[src/rtl/or_gate.sv]
// ---------------------------------------------------------------------------
// or_gate
//
// Bitwise OR of two operands. The block has a purely combinational result and
// a small registered observation path.
//
// Parameters
//   WIDTH  : operand/result width (1..64)
//   CNT_W  : width of the saturating high-cycle counter (2..32)
//
// Ports
//   clk     in   rising-edge clock for all registered outputs
//   rst     in   synchronous, active-high reset; takes priority over en
//   a, b    in   WIDTH-bit operands
//   en      in   sample enable for every registered output
//   y       out  a | b, combinational, independent of clk/rst/en
//   y_q     out  registered copy of y, loaded on enabled edges
//   y_rise  out  per-bit one-cycle pulse when a bit of y_q goes 0 -> 1
//   any_q   out  registered OR-reduction of y, loaded on enabled edges
//   hi_cnt  out  saturating count of enabled edges where y was non-zero
//   sat     out  high while hi_cnt is all-ones
//
// There is no handshake on this block: inputs are sampled on every rising
// edge, and en qualifies the sample.
// ---------------------------------------------------------------------------
module or_gate #(
  parameter int WIDTH = 1,
  parameter int CNT_W = 16
) (
  input  logic             clk,
  input  logic             rst,
  input  logic [WIDTH-1:0] a,
  input  logic [WIDTH-1:0] b,
  input  logic             en,
  output logic [WIDTH-1:0] y,
  output logic [WIDTH-1:0] y_q,
  output logic [WIDTH-1:0] y_rise,
  output logic             any_q,
  output logic [CNT_W-1:0] hi_cnt,
  output logic             sat
);

  // The combinational result has no storage in its path, so it remains valid
  // with clk, rst and en tied off and keeps tracking a | b during reset.
  assign y = a | b;

  // Counter is at its ceiling; it holds rather than wrapping back to zero.
  assign sat = (hi_cnt == {CNT_W{1'b1}});

  always_ff @(posedge clk) begin
    if (rst) begin
      y_q    <= '0;
      y_rise <= '0;
      any_q  <= '0;
      hi_cnt <= '0;
    end else begin
      // The pulse compares the incoming value with the value held in y_q
      // before this edge. Once a pulse fires, y_q is already 1, so the same
      // bit cannot pulse on the next edge. A disabled edge always clears it.
      if (en) begin
        y_rise <= y & ~y_q;
      end else begin
        y_rise <= '0;
      end

      if (en) begin
        y_q   <= y;
        any_q <= |y;
        if ((|y) && !sat) begin
          hi_cnt <= hi_cnt + 1'b1;
        end
      end
    end
  end

endmodule

[config.mk]
export PLATFORM = ihp-sg13g2
export DESIGN_NAME = or_gate
export DESIGN_NICKNAME = d
export VERILOG_FILES = /design/src/rtl/or_gate.sv
export SDC_FILE = /design/constraint.sdc
export NUM_CORES = 1
export LEC_CHECK = 0
export ABC_AREA = 0
export BUFFER_PORTS_ARGS = -buffer_cell sg13g2_buf_2
export CAP_MARGIN = 15
export CORE_MARGIN = 18
export CORE_UTILIZATION = 30
export DETAILED_ROUTE_END_ITERATION = 16
export PLACE_DENSITY = 0.61
export SETUP_SLACK_MARGIN = 0.02
export SLEW_MARGIN = 10
export SYNTH_ARGS = -nofsm -noshare
export SYNTH_HDL_FRONTEND = slang
export SYNTH_SLANG_ARGS = --single-unit
[constraint.sdc]
create_clock -name clk -period 2.4 [get_ports clk]
set_input_delay 0 -clock clk [delete_from_list [all_inputs] [get_ports clk]]
set_output_delay 0 -clock clk [all_outputs]
set_load 0.02 [all_outputs]
Yosys cells after proc, flatten, opt, wreduce, memory -nomap -nowiden
Cells that the tools add are included. W data, S select, Z words.

Register bits after elaboration: 18. Input bits: 5.

Reduce and logical (&&, ||, !) cells: 4. Equality and inequality tests: 1. Bitwise logic cells: 4. $add $sub $neg: 1.

Operator list (count): $add A16 B1 Y16 const B (1); $eq A16 B16 Y1 const B (1); $not A1 Y1 (2); $reduce_and A2 Y1 (1); $reduce_or A2 Y1 (1); $and A1 B1 Y1 (1); $logic_and A1 B1 Y1 (1); $logic_not A1 Y1 (1); $or A1 B1 Y1 (1).

Longest topological paths before layout
Gate-level depths: netlist (run 1).

Depth after elaboration: 4. Gate-level depth with buffers: 6. Depth with buffers taken out: 4.

Least setup slack after synthesis (run 1)
Ideal clock, no wire load.

Kind: register -> register. Start point: register hi_cnt[1]. End point: register hi_cnt[8]. Setup time: 0.122 ns. Path slack: 1.183 ns. Data arrival time: 1.095 ns. Required time: 2.278 ns. Buffers on the path: 1. Period minus slack after synthesis: 1.217 ns. Stages on the path, launching flop included: 6. Cell sequence: dfrbpq_1 -> nand4_1 -> or3_1 -> buf_2 -> nor3_1 -> mux2_1.

Word-level cells in the longest chain between the ends: 4. Elaborated cells on any way between the ends: 5. Those cells by class: add/sub: 1; eq/ne: 1; reduce/logical: 3.

RTL lines: start: declaration (RTL line 39) `output logic [CNT_W-1:0] hi_cnt,`; start signal: assignment (RTL line 70) `hi_cnt <= hi_cnt + 1'b1;`; branches (longest 4 deep; another with $add A16 B1 Y16).

Parallel ways; which one is timed is not known. A chain may end at the register's enable or synchronous reset.

Worst setup path after layout (run 1)
Ends and elaborated chain as after synthesis.

==> results of run 1 <==
-- layer usage --
layer   GRT usage  vias up
Metal1          -      513
Metal2     0.1041      403
Metal3    0.06312        2
Metal4          0        0
Metal5          0        -
-- placed cells by master, fill, tap and decap left out, drive strengths merged --
master	count
a21oi	9
a221oi	1
and2	2
and4	1
buf	35
dfrbpq	18
inv	11
mux2	2
nand2	6
nand2b	1
nand3	8
nand3b	3
nand4	4
nor2	10
nor2b	4
nor3	13
nor4	5
o21ai	8
or2	1
or3	2
or4	4
tiehi	18
-- cells by family (layout without fill, tap and decap cells) --
group / Yosys count / after routing / share of synthesized area
DFF: 18 / 18 / 0.4817
and+or+nand+nor: 64 / 64 / 0.3508
muxes: 2 / 2 / 0.01982
AOI/OAI and AO/OA: 18 / 18 / 0.09217
other: 1 / 18 / 0.003964
buffers and inverters: 15 / 46 / 0.05154
-- where the power goes --
| group | switching [W] | internal [W] |
|---|---|---|
| Sequential | 0.00000407 | 0.000412 |
| Combinational | 0.0000198 | 0.00000962 |
| Clock | 0.0000695 | 0.0000790 |
| Total | 0.0000933 | 0.000500 |
-- cells in the mapped netlist, drive strengths merged --
library cell / number
nor4: 5
buf: 6
and2: 2
inv: 9
nor3: 13
mux2: 2
a21oi: 9
a221oi: 1
nand2b: 1
o21ai: 8
and4: 1
or2: 1
nand2: 6
tiehi: 1
nand3: 8
or3: 2
nor2b: 4
dfrbpq: 18
nand3b: 3
nand4: 4
or4: 4
nor2: 10
-- state kept, by name, summed over array words and instances (netlist names) --
register,cells
any_q,1
hi_cnt,16
y_rise,1
-- layout make-up --
class                           instances  area, sq um  area share
Timing Repair Buffer                   30        263.1      0.1167
Clock buffer                            5        72.58     0.03218
Clock inverter                          2        10.89    0.004827
Tie cell                               18        130.6     0.05792
Sequential cell                        18        881.8      0.3910
Inverter                                9        48.99     0.02172
Multi-Input combinational cell         84        847.3      0.3757
-- worst reg2reg max path, stage delays in order, from the launching register on --
cell	delay, ns
dfrbpq_1	0.25
nand4_1	0.32
or3_1	0.31
nor3_1	0.15
mux2_1	0.19
-- stage by stage --
step                cells  worst slack, ns
floorplan             135            1.183
global placement      159            1.129
detailed placement    159            1.074
CTS                   166            1.069
global route          166           0.9046
finish                166            1.075
-- worst max path at each step --
stage,from,to,slack (ns),cells past startpoint
4_1_cts,hi_cnt[1],hi_cnt[8],1.07,4
3_3_place_gp,hi_cnt[1],hi_cnt[8],1.13,4
2_1_floorplan,hi_cnt[1],hi_cnt[8],1.18,5
5_1_grt,hi_cnt[1],hi_cnt[8],0.90,4
3_5_place_dp,hi_cnt[1],hi_cnt[8],1.07,4
6_report,hi_cnt[1],hi_cnt[8],1.07,4
==> results by group, run 1 <==
Timing
  – Final Critical Period: 1.325 ns
  – Setup repair after global routing missed its margin: false
  – Fmax: 754.5 MHz
  – # setup viols final: 0
  – Final Max Slew Viols: 0
  – Clock skew: approximately 0.0052 ns
  – Max-fanout violation count: 0
  – Worst hold margin: 0.008411 ns
  – Slew Limit Headroom: 0.8646
  – Final TNS setup: 0 ns
  – Final Hold Fails: 0
  – Worst slew pin tran: ~0.34 ns
  – Period utilization: 0.5522

Routing
  – Length of routed Metal4 wiring: 5 um
  – Top Metal Used: Metal4
  – Post-route antenna net violation count: 0
  – Routed len/inst: 20.93 um
  – Post-Route WL: 3475 um
  – Via count: between 900 and 1000
  – Metal2 Wirelength: 1960 um
  – DR vias/cell: ~5.5
  – DRC violations left: 0
  – 1st-iter DRT viols: a little over 90
  – Metal3 wire len: approximately 1500 um
  – Router iterations before antenna repair: 4

Clock tree
  – Clk pin slew, worst setup/hold paths: 0.04 ns
  – Num CTS Buffers: 5
  – Post-cts hold buffer count: 0
  – TritonCTS clock tree: built
  – Post CTS Setup Buffer Count: 0
  – Clock Latency Late Sink: approximately 0.19 ns
  – CTS sink count: 18
  – H-tree lvl count: 2
  – PostCTS Resize Cnt: 0
  – Largest buffer count on any clock path: 2
  – Root buffer cell: buf_4

Power and ir drop
  – Worst vdd ir: 1421 uV
  – PD cells: 263.4 nW/um^2
  – Leak: 231.6 nW
  – Post-layout power: 0.0005940 W

Worst setup path
  – CP required: 2.47 ns
  – Worst setup EP type: register
  – Buf/Inv on CP: 0
  – FF-to-FF End: hi_cnt[8]
  – Reg2reg path depth: 4
  – Crit path max fanout: 7
  – Worst Path Class, Setup: register to register
  – Critical-path top delay cell: nand4_1
  – Critical Path AT: 1.40 ns
  – CP Launch Type: register
  – CP cell instances: nand4_1, or3_1, nor3_1, mux2_1
  – FF-to-FF Start: hi_cnt[1]
  – Cell family with most CP delay: simple AND/OR/NAND/NOR gates
  – R2R setup slack: 1.07 ns
  – Crit-path max cell delay: 0.32 ns

Min path
  – Min-delay src: rst
  – Cells on Worst Hold Path: 2
  – HP Class: input pin to register
  – Hold path endpoint: hi_cnt[4]

Logic synthesis
  – Area leader, netlist: dfrbpq_1
  – Register area share after synthesis: 0.4817
  – Post-Syn Area: 1831 sq um
  – Avg Cell Area, Syn: 15.51 sq um
  – Cells after Synth: 118
  – Share of the synthesized area in the top cell type: 0.4817
  – Top cells by area, synth: dfrbpq_1, nor3_1, a21oi_1
  – Synthesis-stage register bit count: 18
  – Post-synth cell types: 25
  – Synth Warn #: 1

Cells and area
  – Util after Layout: 0.3836
  – Post-Layout Inst Area: 2255 sq um
  – ANT cells: 0
  – Area Growth Syn to Fin: 23.19%
  – Filler cells: 389
  – Final Net Count: 171
  – Share of layout cells above drive strength 1: 0.1988

Floorplan
  – Well-tap cell count: 0
  – Die area: ~13000 sq um
  – Std-Cell Rows: 20
  – Die height: about 110 um
  – Initial core utilization: 0.3114
  – Core area: between 5000 and 6000 sq um
  – Ports: 26
  – Die span in x: 114.1 um

Global route
  – GRT Residual Overflow: 0
  – Largest net degree at the start of global routing: 9
  – Gr usage total: 0.04061
  – Initial antenna violation count: 0
  – First-pass GRT wire length: 5760 um
  – Vias in the first global route: 934

Placement
  – Gpl congestion: 0.4610
  – Port bufs: 25
  – HPWL Detailed: 2766 um
  – Area after DPL: 2172 sq um

Run
  – Max cap viols: 0

Outcome
  – Status: finished, final reports clean
(Power assumes the default switching activity.)
==> run 2, diff against run 1 <==
--- a/config.mk
+++ b/config.mk
@@ -5,13 +5,13 @@
 export SDC_FILE = /design/constraint.sdc
 export NUM_CORES = 1
 export LEC_CHECK = 0
-export ABC_AREA = 0
+export ABC_AREA = 1
 export BUFFER_PORTS_ARGS = -buffer_cell sg13g2_buf_2
 export CAP_MARGIN = 15
 export CORE_MARGIN = 18
 export CORE_UTILIZATION = 30
 export DETAILED_ROUTE_END_ITERATION = 16
-export PLACE_DENSITY = 0.61
+export PLACE_DENSITY = 0.63
 export SETUP_SLACK_MARGIN = 0.02
 export SLEW_MARGIN = 10
 export SYNTH_ARGS = -nofsm -noshare
==> constraint.sdc (replaced) <==
create_clock -name clk -period 1.12 [get_ports clk]
set_input_delay 0 -clock clk [delete_from_list [all_inputs] [get_ports clk]]
set_output_delay 0 -clock clk [all_outputs]
set_load 0.02 [all_outputs]
==> results by group, run 2 <==
Outcome
  – Status: finished, violations left (was finished, final reports clean)
  – Failing checks: setup timing

Logic synthesis
  – Avg Cell Area, Syn: 15.04 sq um (was 15.51 sq um)
  – Top cells by area, synth: dfrbpq_1, nand3_1, nor2_2 (was dfrbpq_1, nor3_1, a21oi_1)
  – Area leader, netlist: dfrbpq_1 (unchanged)
  – Post-Syn Area: 1970 sq um (was 1831 sq um)
  – Share of the synthesized area in the top cell type: 0.4475 (was 0.4817)
  – Register area share after synthesis: 0.4475 (was 0.4817)
  – Synthesis-stage register bit count: 18 (unchanged)
  – Synth Warn #: 1 (unchanged)
  – Post-synth top flop: dfrbpq_1 (unchanged)
  – Synth cell count leaders: dfrbpq_1, nand3_1, nand2_1, nor2_2, inv_1 (was dfrbpq_1, nor3_1, nor2_1, a21oi_1, inv_1)
  – Post-synth cell types: 23 (was 25)
  – Cells after Synth: 131 (was 118)

Cells and area
  – Commonest non-fill, non-tap cell in the layout: buf_1 (was buf_2)
  – Final Net Count: 228 (was 171)
  – Area Growth Syn to Fin: 44.94% (was 23.19%)
  – Max reg flops: 16 (unchanged)
  – Post-Layout Inst Area: 2856 sq um (was 2255 sq um)
  – Filler cells: 413 (was 389)
  – Regs by FF count: hi_cnt: 16 flops, any_q: 1 flops, y_rise: 1 flops (unchanged)
  – Leading cell types in the layout, fill and taps excluded: buf_1, buf_2, nand3_1, tiehi, nor2_2 (was buf_2, dfrbpq_1, tiehi)
  – Share of layout cells above drive strength 1: 0.3661 (was 0.1988)
  – ANT cells: 0 (unchanged)
  – Top reg by flops: hi_cnt (unchanged)
  – Finished Layout Cells: 224 (was 166)

Floorplan
  – Die area: 13700 sq um (was 13020 sq um)
  – Die height: 117.0 um (was 114.1 um)
  – Die span in x: 117.0 um (was 114.1 um)
  – Initial core utilization: 0.3078 (was 0.3114)
  – Ports: 26 (unchanged)
  – Std-Cell Rows: 21 (was 20)
  – Core area: 6401 sq um (was 5879 sq um)
  – Well-tap cell count: 0 (unchanged)

Routing
  – Post-route antenna net violation count: 0 (unchanged)
  – DRC violations left: 0 (unchanged)
  – 1st-iter DRT viols: 84 (was 92)
  – Post-Route WL: 4001 um (was 3475 um)
  – Metal3 wire len: 1717 um (was 1509 um)
  – Metal2 Wirelength: 2152 um (was 1960 um)
  – DR vias/cell: 4.665 (was 5.530)
  – Routed len/inst: 17.86 um (was 20.93 um)
  – Length of routed Metal4 wiring: 131 um (was 5 um)
  – Via count: 1045 (was 918)
  – Router iterations before antenna repair: 4 (unchanged)

Global route
  – Largest net degree at the start of global routing: 9 (unchanged)
  – Initial antenna violation count: 0 (unchanged)
  – Gr usage total: 0.04315 (was 0.04061)
  – GRT Residual Overflow: 0 (unchanged)
  – Vias in the first global route: 1089 (was 934)
  – First-pass GRT wire length: 6494 um (was 5760 um)

Placement
  – Port bufs: 25 (unchanged)
  – HPWL Detailed: 2873 um (was 2766 um)
  – Gpl congestion: 0.4996 (was 0.4610)
  – Area after DPL: 2564 sq um (was 2172 sq um)
  – Cell count after placement: 200 (was 159)

Worst setup path
  – FF-to-FF Start: hi_cnt[1] (unchanged)
  – Worst setup EP type: register (unchanged)
  – CP Launch Type: register (unchanged)
  – CP required: 1.19 ns (was 2.47 ns)
  – Crit path launch: hi_cnt[1] (unchanged)
  – Worst Path Class, Setup: register to register (unchanged)
  – Crit path max fanout: 4 (was 7)
  – Critical Path AT: 1.55 ns (was 1.40 ns)

Run
  – Max cap viols: 0 (unchanged)

Clock tree
  – Largest buffer count on any clock path: 2 (unchanged)
  – CTS sink count: 18 (unchanged)
  – H-tree lvl count: 2 (unchanged)
  – TritonCTS clock tree: built (unchanged)
  – Clock Latency Late Sink: 0.19 ns (about the same)
  – Root buffer cell: buf_4 (unchanged)
  – Num CTS Buffers: 5 (unchanged)
  – Clk pin slew, worst setup/hold paths: 0.04 ns (about the same)

Timing
  – Final Hold Fails: 0 (unchanged)
  – Final TNS setup: -5.846 ns (was 0 ns)
  – Final setup margin: -0.3628 ns (was 1.075 ns)
  – Final Max Slew Viols: 0 (unchanged)
  – Slew Limit Headroom: 0.9339 (was 0.8646)
  – Worst hold margin: 0.01060 ns (was 0.008411 ns)
  – Final Critical Period: 1.483 ns (was 1.325 ns)
  – Worst slew pin tran: 0.1658 ns (was 0.3394 ns)
  – Fmax: 674.4 MHz (was 754.5 MHz)
  – # setup viols final: 17 (was 0)
  – Period utilization: 1.324 (was 0.5522)
  – Setup repair after global routing missed its margin: true (was false)
  – Max-fanout violation count: 0 (unchanged)
  – Clock skew: 0.005525 ns (was 0.005201 ns)

Power and ir drop
  – Post-layout power: 0.001465 W (was 0.0005940 W)
  – Leak: 233.1 nW (was 231.6 nW)
  – Worst vdd ir: 3479 uV (was 1421 uV)
  – PD cells: 512.9 nW/um^2 (was 263.4 nW/um^2)

Min path
  – Min-delay src: en (was rst)
  – HP Class: input pin to register (unchanged)
==> run 2: cell count changes after synthesis, moves of 4 or more <==
cell     delta
nor2_2     +15
o21ai_1     -6
nor2b_1     -4
nand2_1     +9
buf_1       -4
xnor2_1    +10
or4_1       -4
nand2_2     +7
nand3_1    +10
nor3_1     -11
==> run 2: path summary, 6_finish.rpt <==
kind / slack, ns / to / cells past startpoint
max: -0.36 / hi_cnt[10] / 12
min: 0.01 / y_rise / 3
max reg2reg: -0.36 / hi_cnt[10] / 12
min reg2reg: 0.30 / y_rise / 1
==> run 2: logic make-up after synthesis <==
| group | count (synthesis) | synth area share |
|---|---|---|
| flip-flops | 18 | 0.4475 |
| XOR/XNOR | 10 | 0.07366 |
| AND/OR/NAND/NOR | 75 | 0.3564 |
| AO/OA/AOI/OAI | 8 | 0.03683 |
| buffers and inverters | 19 | 0.08195 |
| other | 1 | 0.003683 |
==> run 2: what timing repair did <==
| action | in CTS | in global routing |
|---|---|---|
| endpoints found under the hold margin | 6 | 0 |
| hold buffers | 1 | 0 |
| pin swaps | 6 | 7 |
| setup buffers | 14 | 3 |
| gates resized for setup | 8 | 8 |
| setup endpoints to repair | 17 | 17 |
==> run 2: layer usage <==
metal | track usage | part of all wire | up-vias
Metal1 | - | - | 597
Metal2 | 0.1078 | 0.54 | 428
Metal3 | 0.06762 | 0.43 | 20
Metal4 | 0.002791 | 0.033 | 0
Metal5 | 0 | 0 | -
==> run 2: worst max-delay path, cell delays in order, from the launching register on <==
cell and delay [ns]:
dfrbpq_2 0.19, nand2_2 0.06, nor3_2 0.08, nand4_1 0.10, buf_2 0.10, nor3_2 0.10
nand3_1 0.12, nor3_2 0.09, nand3_1 0.17, nand2_2 0.13, buf_8 0.11, nand2_2 0.05
a21oi_2 0.06
==> run 2: area by class of cell <==
type                            instances  area, sq um  area share
Clock inverter                          2        10.89    0.003812
Clock buffer                            6        79.83     0.02795
Timing Repair Buffer                   73        689.5      0.2414
Multi-Input combinational cell         93        956.2      0.3348
Inverter                               14        99.79     0.03494
Tie cell                               18        130.6     0.04574
Sequential cell                        18        889.1      0.3113
==> run 2: metrics by stage <==
step           worst slack [ns]    util
4_1_cts                 -0.3592  0.4399
6_report                -0.3628  0.4461
3_3_place_gp            -0.3243  0.4005
3_5_place_dp            -0.3651  0.4005
2_1_floorplan           -0.4731       -
5_1_grt                 -0.4790  0.4461
==> run 2: power by group <==
group / switching, W / total, W / internal, W
clock network: 0.000161 / 0.000340 / 0.000179
registers: 0.00000945 / 0.000915 / 0.000906
logic: 0.000117 / 0.000209 / 0.0000921
==> run 3, diff against run 2 <==
--- a/config.mk
+++ b/config.mk
@@ -10,9 +10,9 @@
 export CAP_MARGIN = 15
 export CORE_MARGIN = 18
 export CORE_UTILIZATION = 30
+export CTS_BUF_LIST = sg13g2_buf_8
 export DETAILED_ROUTE_END_ITERATION = 16
 export PLACE_DENSITY = 0.63
-export SETUP_SLACK_MARGIN = 0.02
 export SLEW_MARGIN = 10
 export SYNTH_ARGS = -nofsm -noshare
 export SYNTH_HDL_FRONTEND = slang
==> results by group, run 3 (same netlist as run 2, synthesis figures left out) <==
Outcome
  – Status: finished, violations left (unchanged)
  – Failing checks: setup timing (unchanged)

Floorplan
  – Core area: 6401 sq um (unchanged)
  – Well-tap cell count: 0 (unchanged)
  – Die height: 117.0 um (unchanged)
  – Die span in x: 117.0 um (unchanged)
  – Initial core utilization: 0.3078 (unchanged)
  – Ports: 26 (unchanged)
  – Die area: 13700 sq um (unchanged)
  – Std-Cell Rows: 21 (unchanged)

Clock tree
  – Post-cts hold buffer count: 0 (was 1)
  – Num CTS Buffers: 5 (unchanged)
  – Largest buffer count on any clock path: 2 (unchanged)
  – Clock Latency Late Sink: 0.14 ns (was 0.19 ns)
  – CTS sink count: 18 (unchanged)
  – TritonCTS clock tree: built (unchanged)
  – H-tree lvl count: 2 (unchanged)
  – Root buffer cell: buf_8 (was buf_4)
  – Clk pin slew, worst setup/hold paths: 0.03 ns (was 0.04 ns)

Placement
  – HPWL Detailed: 2873 um (unchanged)
  – Dpl ws: -0.3651 ns (unchanged)
  – Cell count after placement: 200 (unchanged)
  – Gpl congestion: 0.4996 (unchanged)
  – Port bufs: 25 (unchanged)

Routing
  – Router iterations before antenna repair: 4 (unchanged)
  – Routed len/inst: 18.00 um (was 17.86 um)
  – DR vias/cell: 4.730 (was 4.665)
  – Post-route antenna net violation count: 0 (unchanged)
  – DRC violations left: 0 (unchanged)
  – 1st-iter DRT viols: 64 (was 84)
  – Via count: 1050 (was 1045)
  – Post-Route WL: 3996 um (was 4001 um)

Timing
  – Setup repair after global routing missed its margin: true (unchanged)
  – Worst slew pin tran: 0.1496 ns (was 0.1658 ns)
  – Final TNS setup: -5.299 ns (was -5.846 ns)
  – Final Critical Period: 1.451 ns (was 1.483 ns)
  – Clock skew: 0.003705 ns (was 0.005525 ns)
  – Period utilization: 1.295 (was 1.324)
  – Final Hold Fails: 0 (unchanged)
  – Final setup margin: -0.3309 ns (was -0.3628 ns)
  – # setup viols final: 17 (unchanged)
  – Slew Limit Headroom: 0.9404 (was 0.9339)
  – Fmax: 689.2 MHz (was 674.4 MHz)
  – Final Max Slew Viols: 0 (unchanged)
  – Max-fanout violation count: 0 (unchanged)

Cells and area
  – Reg area: 889.1 sq um (unchanged)
  – Commonest non-fill, non-tap cell in the layout: buf_1 (unchanged)
  – Filler cells: 407 (was 413)
  – Area taken by multi-input logic gates: 956.2 sq um (unchanged)
  – Final Net Count: 226 (was 228)
  – Max reg flops: 16 (unchanged)
  – Share of layout cells above drive strength 1: 0.3649 (was 0.3661)
  – Area Growth Syn to Fin: 46.13% (was 44.94%)
  – Util after Layout: 0.4498 (was 0.4461)
  – Finished Layout Cells: 222 (was 224)
  – Leading cell types in the layout, fill and taps excluded: buf_1, buf_2, nand3_1, tiehi, nor2_2 (unchanged)
  – Top reg by flops: hi_cnt (unchanged)
  – Regs by FF count: hi_cnt: 16 flops, any_q: 1 flops, y_rise: 1 flops (unchanged)
  – ANT cells: 0 (unchanged)

Global route
  – Initial antenna violation count: 0 (unchanged)
  – Vias in the first global route: 1090 (was 1089)
  – GRT Residual Overflow: 0 (unchanged)
  – First-pass GRT wire length: 6681 um (was 6494 um)
  – Gr usage total: 0.04457 (was 0.04315)
  – Largest net degree at the start of global routing: 9 (unchanged)

Power and ir drop
  – Post-layout power: 0.001648 W (was 0.001465 W)
  – Worst vdd ir: 4675 uV (was 3479 uV)
  – Leak: 233.6 nW (was 233.1 nW)
  – PD cells: 572.3 nW/um^2 (was 512.9 nW/um^2)

Worst setup path
  – Worst Path Class, Setup: register to register (unchanged)
  – Crit path max fanout: 4 (unchanged)
  – R2R setup slack: -0.33 ns (was -0.36 ns)
  – Worst setup EP type: register (unchanged)
  – Critical Path AT: 1.47 ns (was 1.55 ns)
  – CP required: 1.14 ns (was 1.19 ns)
  – CP Launch Type: register (unchanged)

Min path
  – HP Class: input pin to register (unchanged)

Run
  – Max cap viols: 0 (unchanged)
run 3: cell types whose count changed in the layout (fill, tap and decap cells not counted):
cell and delta:
buf_2 -2, inv_1 +1, buf_4 -4, buf_1 -1
buf_8 +5, dlygate4sd3_1 -1
run 3: area by class of cell:
type,count,area share
multi-input cells,93,0.3321
flip-flops and latches,18,0.3088
repair buffers,71,0.2325
tie cells,18,0.04537
clock buffers,5,0.04096
inverters,14,0.03466
clock inverters,3,0.005671
run 3: power breakdown:
group	internal, W	switching, W
registers	0.000909	0.00000943
clock network	0.000337	0.000187
logic	0.0000899	0.000116
total	0.00134	0.000312
run 3: final timing paths:
kind,startpoint,end,depth (start not counted)
setup / recovery,hi_cnt[1],hi_cnt[10],13
hold / removal,rst,hi_cnt[12],2
setup reg to reg,hi_cnt[1],hi_cnt[10],13
hold reg to reg,any_q,y_rise,1
run 3: layer usage:
metal   GRT usage  wire length (um)
Metal2     0.1134              2128
Metal3    0.06839              1720
Metal4   0.002791               146
Metal5          0                 0
run 3: timing repair:
item                                    in CTS  in global routing
resized for setup                           10                  5
setup buffers                               19                  2
endpoints found under the setup margin      17                 17
pin swaps                                    5                  6
run 3: worst max-delay path: stages (launching register included):
cell      delay (ns)
dfrbpq_2        0.19
nand2_2         0.06
nor3_2          0.08
nand4_1         0.10
buf_2           0.10
nor3_2          0.10
nand3_1         0.12
nor3_2          0.10
nand3_1         0.09
buf_4           0.10
nand2_2         0.08
buf_8           0.10
nand2_2         0.05
a21oi_2         0.06
run 3: through the flow:
step / hold WS (ns) / area (sq um)
floorplan: 0.05272 / 2107
global placement: 0.1735 / 2564
detailed placement: 0.1756 / 2564
CTS: 0.02643 / 2870
global route: 0.04185 / 2879
finish: 0.03947 / 2879
